--- config.mk ---
export PLATFORM = ihp-sg13g2
export DESIGN_NAME = fetch_buffer
export DESIGN_NICKNAME = d
export VERILOG_FILES = /design/src/rtl/fetch_buffer.sv
export SDC_FILE = /design/constraint.sdc
export NUM_CORES = 1
export LEC_CHECK = 0
export BUFFER_PORTS_ARGS = -buffer_cell sg13g2_buf_2
export CORE_ASPECT_RATIO = 0.5
export CORE_MARGIN = 25
export CORE_UTILIZATION = 24
export CTS_CLUSTER_DIAMETER = 50
export DETAILED_ROUTE_END_ITERATION = 10
export PLACE_DENSITY = 0.43
export SYNTH_ARGS = -nofsm -noshare
export SYNTH_HDL_FRONTEND = slang
export SYNTH_SLANG_ARGS = --single-unit
export TNS_END_PERCENT = 20
--- constraint.sdc ---
create_clock -name clock -period 2.5 [get_ports clock]
set_input_delay 0.5 -clock clock [delete_from_list [all_inputs] [get_ports clock]]
set_output_delay 0.5 -clock clock [all_outputs]
set_load 0.03 [all_outputs]
--- src/rtl/fetch_buffer.sv ---
// In-order instruction fetch queue: credit-limited request issue, response queue, redirect with response draining.
// Define FETCH_STALL_CNT_EN to add the saturating stall_count output.
module fetch_buffer #(
  parameter int                    DATA_WIDTH = 32,
  parameter int                    ADDR_WIDTH = 32,
  parameter int                    DEPTH      = 4,
  parameter logic [ADDR_WIDTH-1:0] START_ADDR = 32'h8002_0000,
  parameter int                    PC_STEP    = 4
) (
  input  logic                  clock,
  input  logic                  reset_n,
  input  logic                  enable_fetch,
  output logic [ADDR_WIDTH-1:0] mem_addr,
  output logic                  mem_enable,
  output logic                  mem_rw,
  output logic [1:0]            mem_access_size,
  input  logic                  mem_busy,
  input  logic                  mem_rvalid,
  input  logic [DATA_WIDTH-1:0] mem_data_out,
  input  logic                  redirect_valid,
  input  logic [ADDR_WIDTH-1:0] redirect_pc,
  output logic                  insn_valid,
  output logic [DATA_WIDTH-1:0] insn,
  output logic [ADDR_WIDTH-1:0] insn_pc,
`ifdef FETCH_STALL_CNT_EN
  output logic [31:0]           stall_count,
`endif
  input  logic                  decode_ready
);
  localparam int                    PW      = $clog2(DEPTH);
  localparam int                    CW      = PW + 1;
  localparam logic [CW:0]           DEPTH_C = (CW+1)'(DEPTH);
  localparam logic [ADDR_WIDTH-1:0] STEP_C  = ADDR_WIDTH'(PC_STEP);

  logic [ADDR_WIDTH-1:0] r_pc;
  logic [ADDR_WIDTH-1:0] r_resp_pc;
  logic [PW-1:0]         r_rd_ptr;
  logic [PW-1:0]         r_wr_ptr;
  logic [CW-1:0]         r_count;
  logic [CW-1:0]         r_outst;
  logic [CW-1:0]         r_drop;
  logic [DATA_WIDTH-1:0] r_data [DEPTH];
  logic [ADDR_WIDTH-1:0] r_qpc  [DEPTH];

  logic          w_credit;
  logic          w_accept;
  logic          w_push;
  logic          w_pop;
  logic [CW-1:0] w_outst_next;

  // Credit counts queued plus in-flight words so every response always has a free slot.
  always_comb begin
    w_credit     = ({1'b0, r_count} + {1'b0, r_outst}) < DEPTH_C;
    mem_enable   = reset_n && enable_fetch && !redirect_valid && w_credit;
    w_accept     = mem_enable && !mem_busy;
    w_push       = mem_rvalid && (r_drop == '0) && !redirect_valid;
    w_pop        = insn_valid && decode_ready;
    w_outst_next = r_outst + CW'(w_accept) - CW'(mem_rvalid);
  end

  assign mem_addr        = r_pc;
  assign mem_rw          = 1'b1;
  assign mem_access_size = 2'b00;
  assign insn_valid      = (r_count != '0);
  assign insn            = r_data[r_rd_ptr];
  assign insn_pc         = r_qpc[r_rd_ptr];

  // Responses arrive in order, so r_resp_pc tracks the PC of the next non-dropped response.
  always_ff @(posedge clock) begin
    if (!reset_n) begin
      r_pc      <= START_ADDR;
      r_resp_pc <= START_ADDR;
      r_rd_ptr  <= '0;
      r_wr_ptr  <= '0;
      r_count   <= '0;
      r_outst   <= '0;
      r_drop    <= '0;
      r_data    <= '{default: '0};
      r_qpc     <= '{default: '0};
    end else if (redirect_valid) begin
      r_pc      <= redirect_pc;
      r_resp_pc <= redirect_pc;
      r_rd_ptr  <= '0;
      r_wr_ptr  <= '0;
      r_count   <= '0;
      r_outst   <= w_outst_next;
      r_drop    <= w_outst_next;
    end else begin
      r_outst <= w_outst_next;
      r_count <= r_count + CW'(w_push) - CW'(w_pop);
      if (w_accept) begin
        r_pc <= r_pc + STEP_C;
      end
      if (mem_rvalid && (r_drop != '0)) begin
        r_drop <= r_drop - CW'(1);
      end
      if (w_push) begin
        r_data[r_wr_ptr] <= mem_data_out;
        r_qpc[r_wr_ptr]  <= r_resp_pc;
        r_wr_ptr         <= r_wr_ptr + PW'(1);
        r_resp_pc        <= r_resp_pc + STEP_C;
      end
      if (w_pop) begin
        r_rd_ptr <= r_rd_ptr + PW'(1);
      end
    end
  end

`ifdef FETCH_STALL_CNT_EN
  logic [31:0] r_stall_cnt;

  // Saturating count of cycles where decode holds off a valid head; redirects leave it alone.
  always_ff @(posedge clock) begin
    if (!reset_n) begin
      r_stall_cnt <= 32'd0;
    end else if (insn_valid && !decode_ready && (r_stall_cnt != 32'hFFFF_FFFF)) begin
      r_stall_cnt <= r_stall_cnt + 32'd1;
    end
  end

  assign stall_count = r_stall_cnt;
`endif
endmodule
==> results.md, run 1 <==
* CP delay by family, top: buffers and inverters
* Drt drc at 0
* Number of synthesis warnings at 1
* Post-Syn Area per Cell at 19.95 um2
* Hold Startpoint: r_qpc[48]
* Routed wl Metal3 at 29.77 mm
* Die footprint at 176,100 um2
* Setup Skew at 0.004771 ns
* Row count at 68
* Yosys reg bits at 331
* Area Overhead vs Synth at 21.91%
* DIE HEIGHT at 309.5 um
* Buffers on Ports at 168
* Unrepaired setup endpoints after global routing: no
* Clock transition at the registers of the reported paths at 0.02 ns
* Clk sinks at 331
* Core Region at 133,300 um2
* Post-CTS Repair Setup Buffers at 0
* Setup slack at placement at 0.3442 ns
* Initial Util at 24.26%
* Setup ws final at 0.4430 ns
* CP endpoint kind: primary output
* Vias in the first global route at 13,374
* Endpoints failing setup at 0
* First-pass GRT wire length at 106.0 mm
* Most common cell on crit path: buf_2
* PD cells at 389.8 nW/um2
* Max Cap Violations at 0
* Status: complete, but fails checks
* Pins over their fanout limit at 1
* Top cells by area, synth: dfrbpq_1 50%, mux2_1 10%, mux4_1 7.5%
* Drt via density at 5.687
* WL/cell at 32.75 um
* Metal4 WL at 925 um
* CP Class: reg2out
* Synth top area share at 50.16%
* Yosys cell types at 37
* Pin count of the biggest net entering global routing at 17
* Post-Syn Area at 32,330 um2
* Ys flop type: dfrbpq_1
* Via count at 12,556
* Peak VDD IR at 0.01057 V
* Die W at 569.0 um
* Initial antenna violation count at 0
* H-tree levels at 4
* Worst setup startpoint: r_rd_ptr[0]
* Static Leak at 6086 nW
* Crit path cell chain: buf_8 -> buf_2 -> mux4_1 -> buf_2
* Num CTS Buffers at 76
* Overall power at 15.36 mW
* CTS tree: built
* Routability cong. at 0.4344
* Tap Count at 0
* Top post-synthesis cells by count: 331 x dfrbpq_1, 191 x and2_1, 186 x mux2_1
* Hold Slack at 0.2973 ns
* Fmax at 0.4862 GHz
* Setup crit start kind: flip-flop
* Inst Count DP at 2,091
* Clock buffer depth at 3
* Crit path time final at 2.057 ns
* # IOs at 172
* Share of cells above drive strength 1 at 14.22%
* Pre-antenna DRT Iters at 5
* GRT overflow at 0
* Crit Path Max Fanout at 8
* Clock latency on the worst-skew pair at 0.32 ns
* Failing checks: max-fanout violations
* Max incr delay on CP at 0.35 ns
* Clock root cell: buf_16
* Initial DRC count at 569
* Cells after Synth at 1,620
* Worst path bufs/invs at 3
* Post-route ant nets at 0
* Total GRT Usage at 5.251%
* Final Hold Violating Endpoints at 0
* Setup TNS at 0 ns
* Final net count at 2,240
* Register area share after synthesis at 50.16%
* Post-DP HPWL at 56.24 mm
* Post-CTS sizing at 0
* Tightest Hold Check Type: reg2reg
* Final WL at 72.30 mm
* Non-Filler Instances at 2,208
* Count leader, synth: dfrbpq_1
* Worst slew pin tran at 0.4797 ns
* Crit path DAT at 1.56 ns
* Final Cycle Share at 82.28%
* Highest metal used: Metal4
* FF-to-FF Start: mem_addr[2]
* DRT Metal2 WL at 41.61 mm
* Largest area contributor in the synthesized netlist: dfrbpq_1
* Diodes inserted at 0
* Cts hold-fix bufs at 0
* Crit-path slowest cell: dfrbpq_1
* Slew Limit Fails at 0
* Required time worst endpoint at 2.00 ns
* Max_slew headroom at 80.87%
[layout by cell type (no fill, tap or decap), types with 6 or more instances in the layout]
cell type,instances
tiehi,332
dfrbpq_1,331
and2_1,191
mux2_1,186
buf_2,184
buf_1,154
a21oi_1,145
nand2_1,110
buf_16,83
nand2b_1,71
mux4_1,64
o21ai_1,46
inv_1,37
nand4_1,31
xnor2_1,28
nor2_1,27
nand3_1,24
or2_1,17
nor3_1,15
a22oi_1,14
buf_8,14
nor4_2,13
nor4_1,12
xor2_1,12
and3_1,10
nor2b_1,9
inv_2,8
a221oi_1,7
a21o_1,6
and4_1,6
[logic make-up (layout without fill, tap and decap cells)]
kind of cell,Yosys count,count (layout),share of synthesized area [%]
AO/OA/AOI/OAI,218,218,6.380
other,2,334,0.04490
XOR/XNOR,40,40,1.796
buffers and inverters,230,486,7.847
AND/OR/NAND/NOR,549,549,15.78
flip-flops,331,331,50.16
multiplexers,250,250,17.98
[worst paths after layout]
check / end / slack [ns] / cells past startpoint
max: insn_pc[20] / 0.44 / 4
min: r_qpc[48] / 0.30 / 2
max reg2reg: mem_addr[21] / 0.79 / 5
min reg2reg: r_qpc[48] / 0.30 / 2
[state kept, by name, summed over array words and instances, names as in the netlist]
| name | flops |
|---|---|
| mem_addr | 31 |
| r_data | 128 |
| r_resp_pc | 31 |
| r_outst | 3 |
| r_drop | 3 |
| r_rd_ptr | 2 |
| r_count | 3 |
| r_qpc | 128 |
| r_wr_ptr | 2 |
[power breakdown]
group,internal [mW],switching [mW],total (mW)
Combinational,0.240,0.413,0.653
Clock,5.18,2.12,7.30
Sequential,7.31,0.0966,7.41
Total,12.7,2.63,15.4
[worst reg2reg max path, stage delays in order, from the launching register on]
cell      delay, ns
dfrbpq_1       0.25
nand3_1        0.20
nor4_1         0.42
nand3_1        0.42
o21ai_1        0.19
a21oi_1        0.09
[stage by stage]
step                      area (um2)  utilization (%)
after global routing           39410            29.58
after floorplan                34730                -
after CTS                      39410            29.58
after global placement         35220            26.43
after detailed placement       35220            26.43
final                          39410            29.58
[metal layers]
layer	up-vias	global-route usage, %
Metal4	0	0.08109
Metal2	5740	13.46
Metal3	96	8.053
Metal1	6720	-
Metal5	-	0
[layout make-up]
type                       count  area, um2
tie                          334       2424
fill                        8763      93840
clock buffer                  94       4024
clock inverter                23      166.9
inverter                      27      147.0
timing repair buffer         342       2872
sequential                   331      16220
multi-input combinational   1057      13560
Power figures use the tool's default switching activity.
==> inputs of run 2 (changes only) <==
Clock period 2.5 ns to 2 ns, I/O delays scaled along.
==> run 2 against run 1 <==
- the flow still finishes with violations (max-fanout violations)
- sequential power up 25%
- worst hold slack worse by 0.030 ns
- combinational power up 28%
- sequential cell count unchanged
- non-clock buffer count up 25
- critical path depth up 1
- global-route usage about the same
- die area unchanged
- count of clock-buffer cells in the layout down 2
- routed wire length down 0.75%
- cell area up 0.87%
- largest cell class unchanged
- largest power group unchanged
==> results.md, run 2 (synthesis gave the netlist of run 1 again) <==
* Clock buffer depth at 3 (unchanged)
* Worst slew pin tran at 0.3581 ns (-0.1216 ns)
* H-tree levels at 4 (unchanged)
* Most common cell after layout, fill and taps aside: tiehi
* Peak VDD IR at 0.007233 V (-32%)
* Static Leak at 6070 nW (-0.26%)
* Final Cycle Share at 91.19%
* DRT Metal2 WL at 42.05 mm (+1.1%)
* Initial DRC count at 501 (-12%)
* Post-route cell area at 39,750 um2 (+0.87%)
* Register-to-register setup slack at 0.46 ns (-0.33 ns)
* Status: complete, but fails checks
* Tightest Hold Check Type: in2reg
* DIE HEIGHT at 309.5 um (unchanged)
* Final net count at 2,263 (+1.0%)
* Most frequent cells in the layout: 332 x tiehi, 331 x dfrbpq_1, 197 x buf_2
* Max Cap Violations at 0 (unchanged)
* Setup crit start kind: flip-flop
* Diodes inserted at 0 (unchanged)
* Buffers on Ports at 168 (unchanged)
* Failing checks: max-fanout violations
* Num CTS Buffers at 74 (-2.6%)
* Setup TNS at 0 ns (unchanged)
* FF-to-FF Start: r_resp_pc[3]
* Setup Skew at 0.007269 ns (+0.002498 ns)
* Clk sinks at 331 (unchanged)
* Required time worst endpoint at 1.60 ns (-0.40 ns)
* Clock latency on the worst-skew pair at 0.32 ns (about the same)
* Worst flop-to-flop path endpoint: r_resp_pc[24]
* Drt via density at 5.642 (-0.79%)
* Unrepaired setup endpoints after global routing: no
* Row count at 68 (unchanged)
* CP Class: reg2out
* Area Overhead vs Synth at 22.97%
* Die footprint at 176,100 um2 (unchanged)
* Final WL at 71.76 mm (-0.75%)
* Tap Count at 0 (unchanged)
* Vias in the first global route at 13,542 (+1.3%)
* Metal4 WL at 517 um (-44%)
* Pre-antenna DRT Iters at 4 (-1)
* CP endpoint kind: primary output
* Pins over their fanout limit at 1 (unchanged)
* Pin count of the biggest net entering global routing at 17 (unchanged)
* Drt drc at 0 (unchanged)
* Initial Util at 24.26% (unchanged)
* GRT overflow at 0 (unchanged)
* Non-Filler Instances at 2,233 (+1.1%)
* Placed cell areas at 35,540 um2 (+0.91%)
* Via count at 12,598 (+0.33%)
* Post-DP HPWL at 55.86 mm (-0.69%)
* # IOs at 172 (unchanged)
* Crit path time final at 1.824 ns
* Crit Path Max Fanout at 8 (unchanged)
* Worst setup path endpoint: insn_pc[1]
* Fill count at 8,782 (+0.22%)
* Clock transition at the registers of the reported paths at 0.02 ns (about the same)
* Fmax at 0.5483 GHz
* Final Hold Violating Endpoints at 0 (unchanged)
* Max_slew headroom at 85.72% (+4.8 points)
* Post-route ant nets at 0 (unchanged)
* Endpoints failing setup at 0 (unchanged)
* Routability cong. at 0.4306 (-0.87%)
* Initial antenna violation count at 0 (unchanged)
* PD cells at 483.6 nW/um2 (+24%)
* Worst setup startpoint: r_rd_ptr[1]
* Die W at 569.0 um (unchanged)
* Routed wl Metal3 at 29.19 mm (-1.9%)
* Clock root cell: buf_16
* Crit path DAT at 1.42 ns (-0.14 ns)
* First-pass GRT wire length at 104.8 mm (-1.2%)
* Total GRT Usage at 5.207% (-0.044 points)
* CTS tree: built
* Largest regs: r_data x128, r_qpc x128
* WL/cell at 32.14 um (-1.9%)
* Slew Limit Fails at 0 (unchanged)
* Share of cells above drive strength 1 at 15.14% (+0.92 points)
* Core Region at 133,300 um2 (unchanged)
* Reg2Reg Depth at 7 (+2)
* Inst Count DP at 2,116 (+1.2%)
-- run 2: layout make-up --
type	count	area [um2]	share of cell area, %
sequential	331	16220	40.79
multi-input combinational	1057	13570	34.14
clock buffer	92	4021	10.12
timing repair buffer	367	3193	8.034
inverter	27	147.0	0.3697
clock inverter	25	179.6	0.4519
tie	334	2424	6.098
-- run 2: worst min path at each step --
stage	startpoint	endpoint	slack, ns	cells after the start
floorplan	r_qpc[68]	r_qpc[68]	0.28	2
global placement	r_qpc[48]	r_qpc[48]	0.29	2
detailed placement	r_qpc[84]	r_qpc[84]	0.29	2
CTS	mem_data_out[15]	r_data[111]	0.19	3
global route	mem_data_out[15]	r_data[111]	0.21	3
finish	redirect_pc[1]	mem_addr[1]	0.27	3
-- run 2: power breakdown --
part,switching [mW],internal [mW],total [mW]
Combinational,0.522,0.312,0.833
Sequential,0.113,9.14,9.25
Clock,2.65,6.48,9.13
Total,3.29,15.9,19.2
-- run 2: what timing repair did --
| item | in CTS | in global routing |
|---|---|---|
| setup buffers | 0 | 0 |
| hold buffers | 0 | 0 |
| resized for setup | 0 | 1 |
| endpoints found under the setup margin | 0 | 1 |
-- run 2: metrics by stage --
stage	worst slack [ns]	util, %	power (mW)	hold slack, ns
after floorplan	0.4267	-	9.881	0.2774
after global placement	0.1378	26.67	10.17	0.2872
after detailed placement	0.1572	26.67	10.17	0.2938
after CTS	0.06016	29.82	19.37	0.1914
after global routing	0.03087	29.83	19.79	0.2148
final	0.1763	29.83	19.22	0.2676
-- run 2: worst max-delay path: stages, from the launching register on --
cell      delay (ns)
dfrbpq_1        0.21
buf_8           0.11
buf_2           0.16
buf_1           0.28
mux4_1          0.22
buf_2           0.13
-- run 2: routing by layer --
layer	part of all wire [%]	up-vias	global-route usage (%)
Metal3	41	89	7.892
Metal2	59	5731	13.55
Metal4	0.72	0	0
Metal1	-	6778	-
Metal5	0	-	0
==> inputs of run 3 (changes only) <==
Settings changed: CELL_PAD_IN_SITES_DETAIL_PLACEMENT set to 1, CELL_PAD_IN_SITES_GLOBAL_PLACEMENT set to 1, PLACE_DENSITY 0.43 to 0.49.
==> run 3 against run 2 <==
- the run still ends with max-fanout violations unresolved
- core utilization increased by 0.079 points
- die area unchanged
- via count decreased by 0.37%
- count of clock-buffer cells in the layout increased by 6
- routed wire length increased by 4.7%
- critical path type unchanged
- critical endpoint is now mem_enable
- largest power group is now clock
- highest routed layer unchanged
==> results.md, run 3 (synthesis gave the netlist of run 1 again) <==
* WL/cell at 33.68 um (+4.8%)
* Routability cong. at 0.4404 (+2.3%)
* DIE HEIGHT at 309.5 um (unchanged)
* Post-route ant nets at 0 (unchanged)
* Num CTS Buffers at 75 (+1.4%)
* Setup TNS at 0 ns (unchanged)
* Crit path DAT at 1.39 ns (-0.03 ns)
* Final Cycle Share at 89.74% (-1.4 points)
* Tap Count at 0 (unchanged)
* Clock buffer depth at 3 (unchanged)
* Share of cells above drive strength 1 at 15.47% (+0.33 points)
* Post-CTS Repair Setup Buffers at 0 (unchanged)
* Inst Count DP at 2,111 (-0.24%)
* Diodes inserted at 0 (unchanged)
* Most frequent cells in the layout: 332 x tiehi, 330 x dfrbpq_1, 195 x buf_2
* Peak VDD IR at 0.01267 V (+75%)
* CP endpoint kind: primary output
* Slew Limit Fails at 0 (unchanged)
* Final WL at 75.11 mm (+4.7%)
* Die W at 569.0 um (unchanged)
* Post-route cell area at 39,860 um2 (+0.26%)
* Worst Hold End: mem_addr[1]
* Endpoints failing setup at 0 (unchanged)
* Metal4 WL at 580 um (+12%)
* Hold Slack at 0.2584 ns (-0.009199 ns)
* Final Util at 29.91% (+0.079 points)
* Setup ws final at 0.2052 ns (+0.02897 ns)
* Buffers on Ports at 168 (unchanged)
* Total GRT Usage at 5.506% (+0.30 points)
* Vias in the first global route at 13,916 (+2.8%)
* Crit Path Max Fanout at 6 (-2)
* Fmax at 0.5572 GHz (+1.6%)
* Setup slack at placement at 0.1140 ns (-0.04321 ns)
* Crit path time final at 1.795 ns (-0.02897 ns)
* Required time worst endpoint at 1.60 ns (about the same)
* CP Class: reg2out
* CTS tree: built
* # IOs at 172 (unchanged)
* Routed wl Metal3 at 31.81 mm (+9.0%)
* Setup Skew at 0.01004 ns (+0.002771 ns)
* H-tree levels at 4 (unchanged)
* Clk sinks at 331 (unchanged)
* Core Region at 133,300 um2 (unchanged)
* Drt via density at 5.629 (-0.23%)
* Initial Util at 24.26% (unchanged)
* Largest regs: r_data x128, r_qpc x128
* Via count at 12,552 (-0.37%)
* Non-Filler Instances at 2,230 (-0.13%)
* Hold Startpoint: redirect_pc[1]
* Most common cell after layout, fill and taps aside: tiehi
* Clock transition at the registers of the reported paths at 0.02 ns (about the same)
* Pins over their fanout limit at 1 (unchanged)
* Highest metal used: Metal4
* Clock root cell: buf_16
* Row count at 68 (unchanged)
* Max_slew headroom at 82.35% (-3.4 points)
* Max Cap Violations at 0 (unchanged)
* Register-to-register setup slack at 0.36 ns (-0.10 ns)
* Reg2Reg Depth at 5 (-2)
* Status: complete, but fails checks
* Overall power at 19.57 mW (+1.8%)
* Worst flop-to-flop path endpoint: mem_addr[28]
* Tightest Hold Check Type: in2reg
* First-pass GRT wire length at 111.0 mm (+5.9%)
* Worst slew pin tran at 0.4426 ns (+0.08444 ns)
* Placed cell areas at 35,510 um2 (about the same)
* Area Overhead vs Synth at 23.29%
* Final net count at 2,259 (-0.18%)
* Initial DRC count at 509 (+1.6%)
* Failing checks: max-fanout violations
* Clock latency on the worst-skew pair at 0.32 ns (about the same)
* Pin count of the biggest net entering global routing at 17 (unchanged)
* Post-DP HPWL at 58.61 mm (+4.9%)
* FF-to-FF Start: mem_addr[2]
* Initial antenna violation count at 0 (unchanged)
* Die footprint at 176,100 um2 (unchanged)
* Unrepaired setup endpoints after global routing: no
* Drt drc at 0 (unchanged)
* Static Leak at 5908 nW (-2.7%)
* Setup crit start kind: flip-flop
* DRT Metal2 WL at 42.72 mm (+1.6%)
* Hold depth at 3 (unchanged)
* PD cells at 491.0 nW/um2 (+1.6%)
* GRT overflow at 0 (unchanged)
* Pre-antenna DRT Iters at 4 (unchanged)
* Final Hold Violating Endpoints at 0 (unchanged)
## run 3: cell types whose count changed in the layout (fill, tap and decap cells not counted), sizes merged
cell / previous run / this run
buf: 459 / 460
inv: 52 / 48
## run 3: how the worst max path moves through the flow
stage | cells past startpoint | to | startpoint
after detailed placement | 8 | r_data[87] | redirect_valid
after global routing | 4 | mem_enable | r_outst[0]
after floorplan | 4 | mem_enable | redirect_valid
after CTS | 4 | mem_enable | r_count[0]
final | 4 | mem_enable | r_count[0]
after global placement | 8 | r_data[87] | redirect_valid
## run 3: power by group
| part | internal (mW) | switching, mW |
|---|---|---|
| registers | 9.14 | 0.117 |
| logic | 0.314 | 0.526 |
| clock network | 6.72 | 2.75 |
| total | 16.2 | 3.39 |
## run 3: worst max-delay path, cell delays in order (launching register included)
cell and delay (ns):
dfrbpq_1 0.20, a21o_1 0.16, a21o_1 0.22, nor4_1 0.29, buf_2 0.19
## run 3: per-layer routing
metal / vias up / track usage (%)
Metal4: 0 / 0.03816
Metal5: - / 0
Metal1: 6764 / -
Metal2: 5733 / 13.92
Metal3: 55 / 8.633
## run 3: cell type report
class | count | area, um2
fillers | 9295 | 93390
flip-flops and latches | 331 | 16220
multi-input cells | 1057 | 13560
clock buffers | 98 | 4184
repair buffers | 362 | 3166
tie cells | 334 | 2424
clock inverters | 21 | 157.9
inverters | 27 | 147.0
## run 3: timing repair
item	in CTS	in global routing
setup endpoints to repair	25	0
hold buffers	0	0
resized for setup	2	0
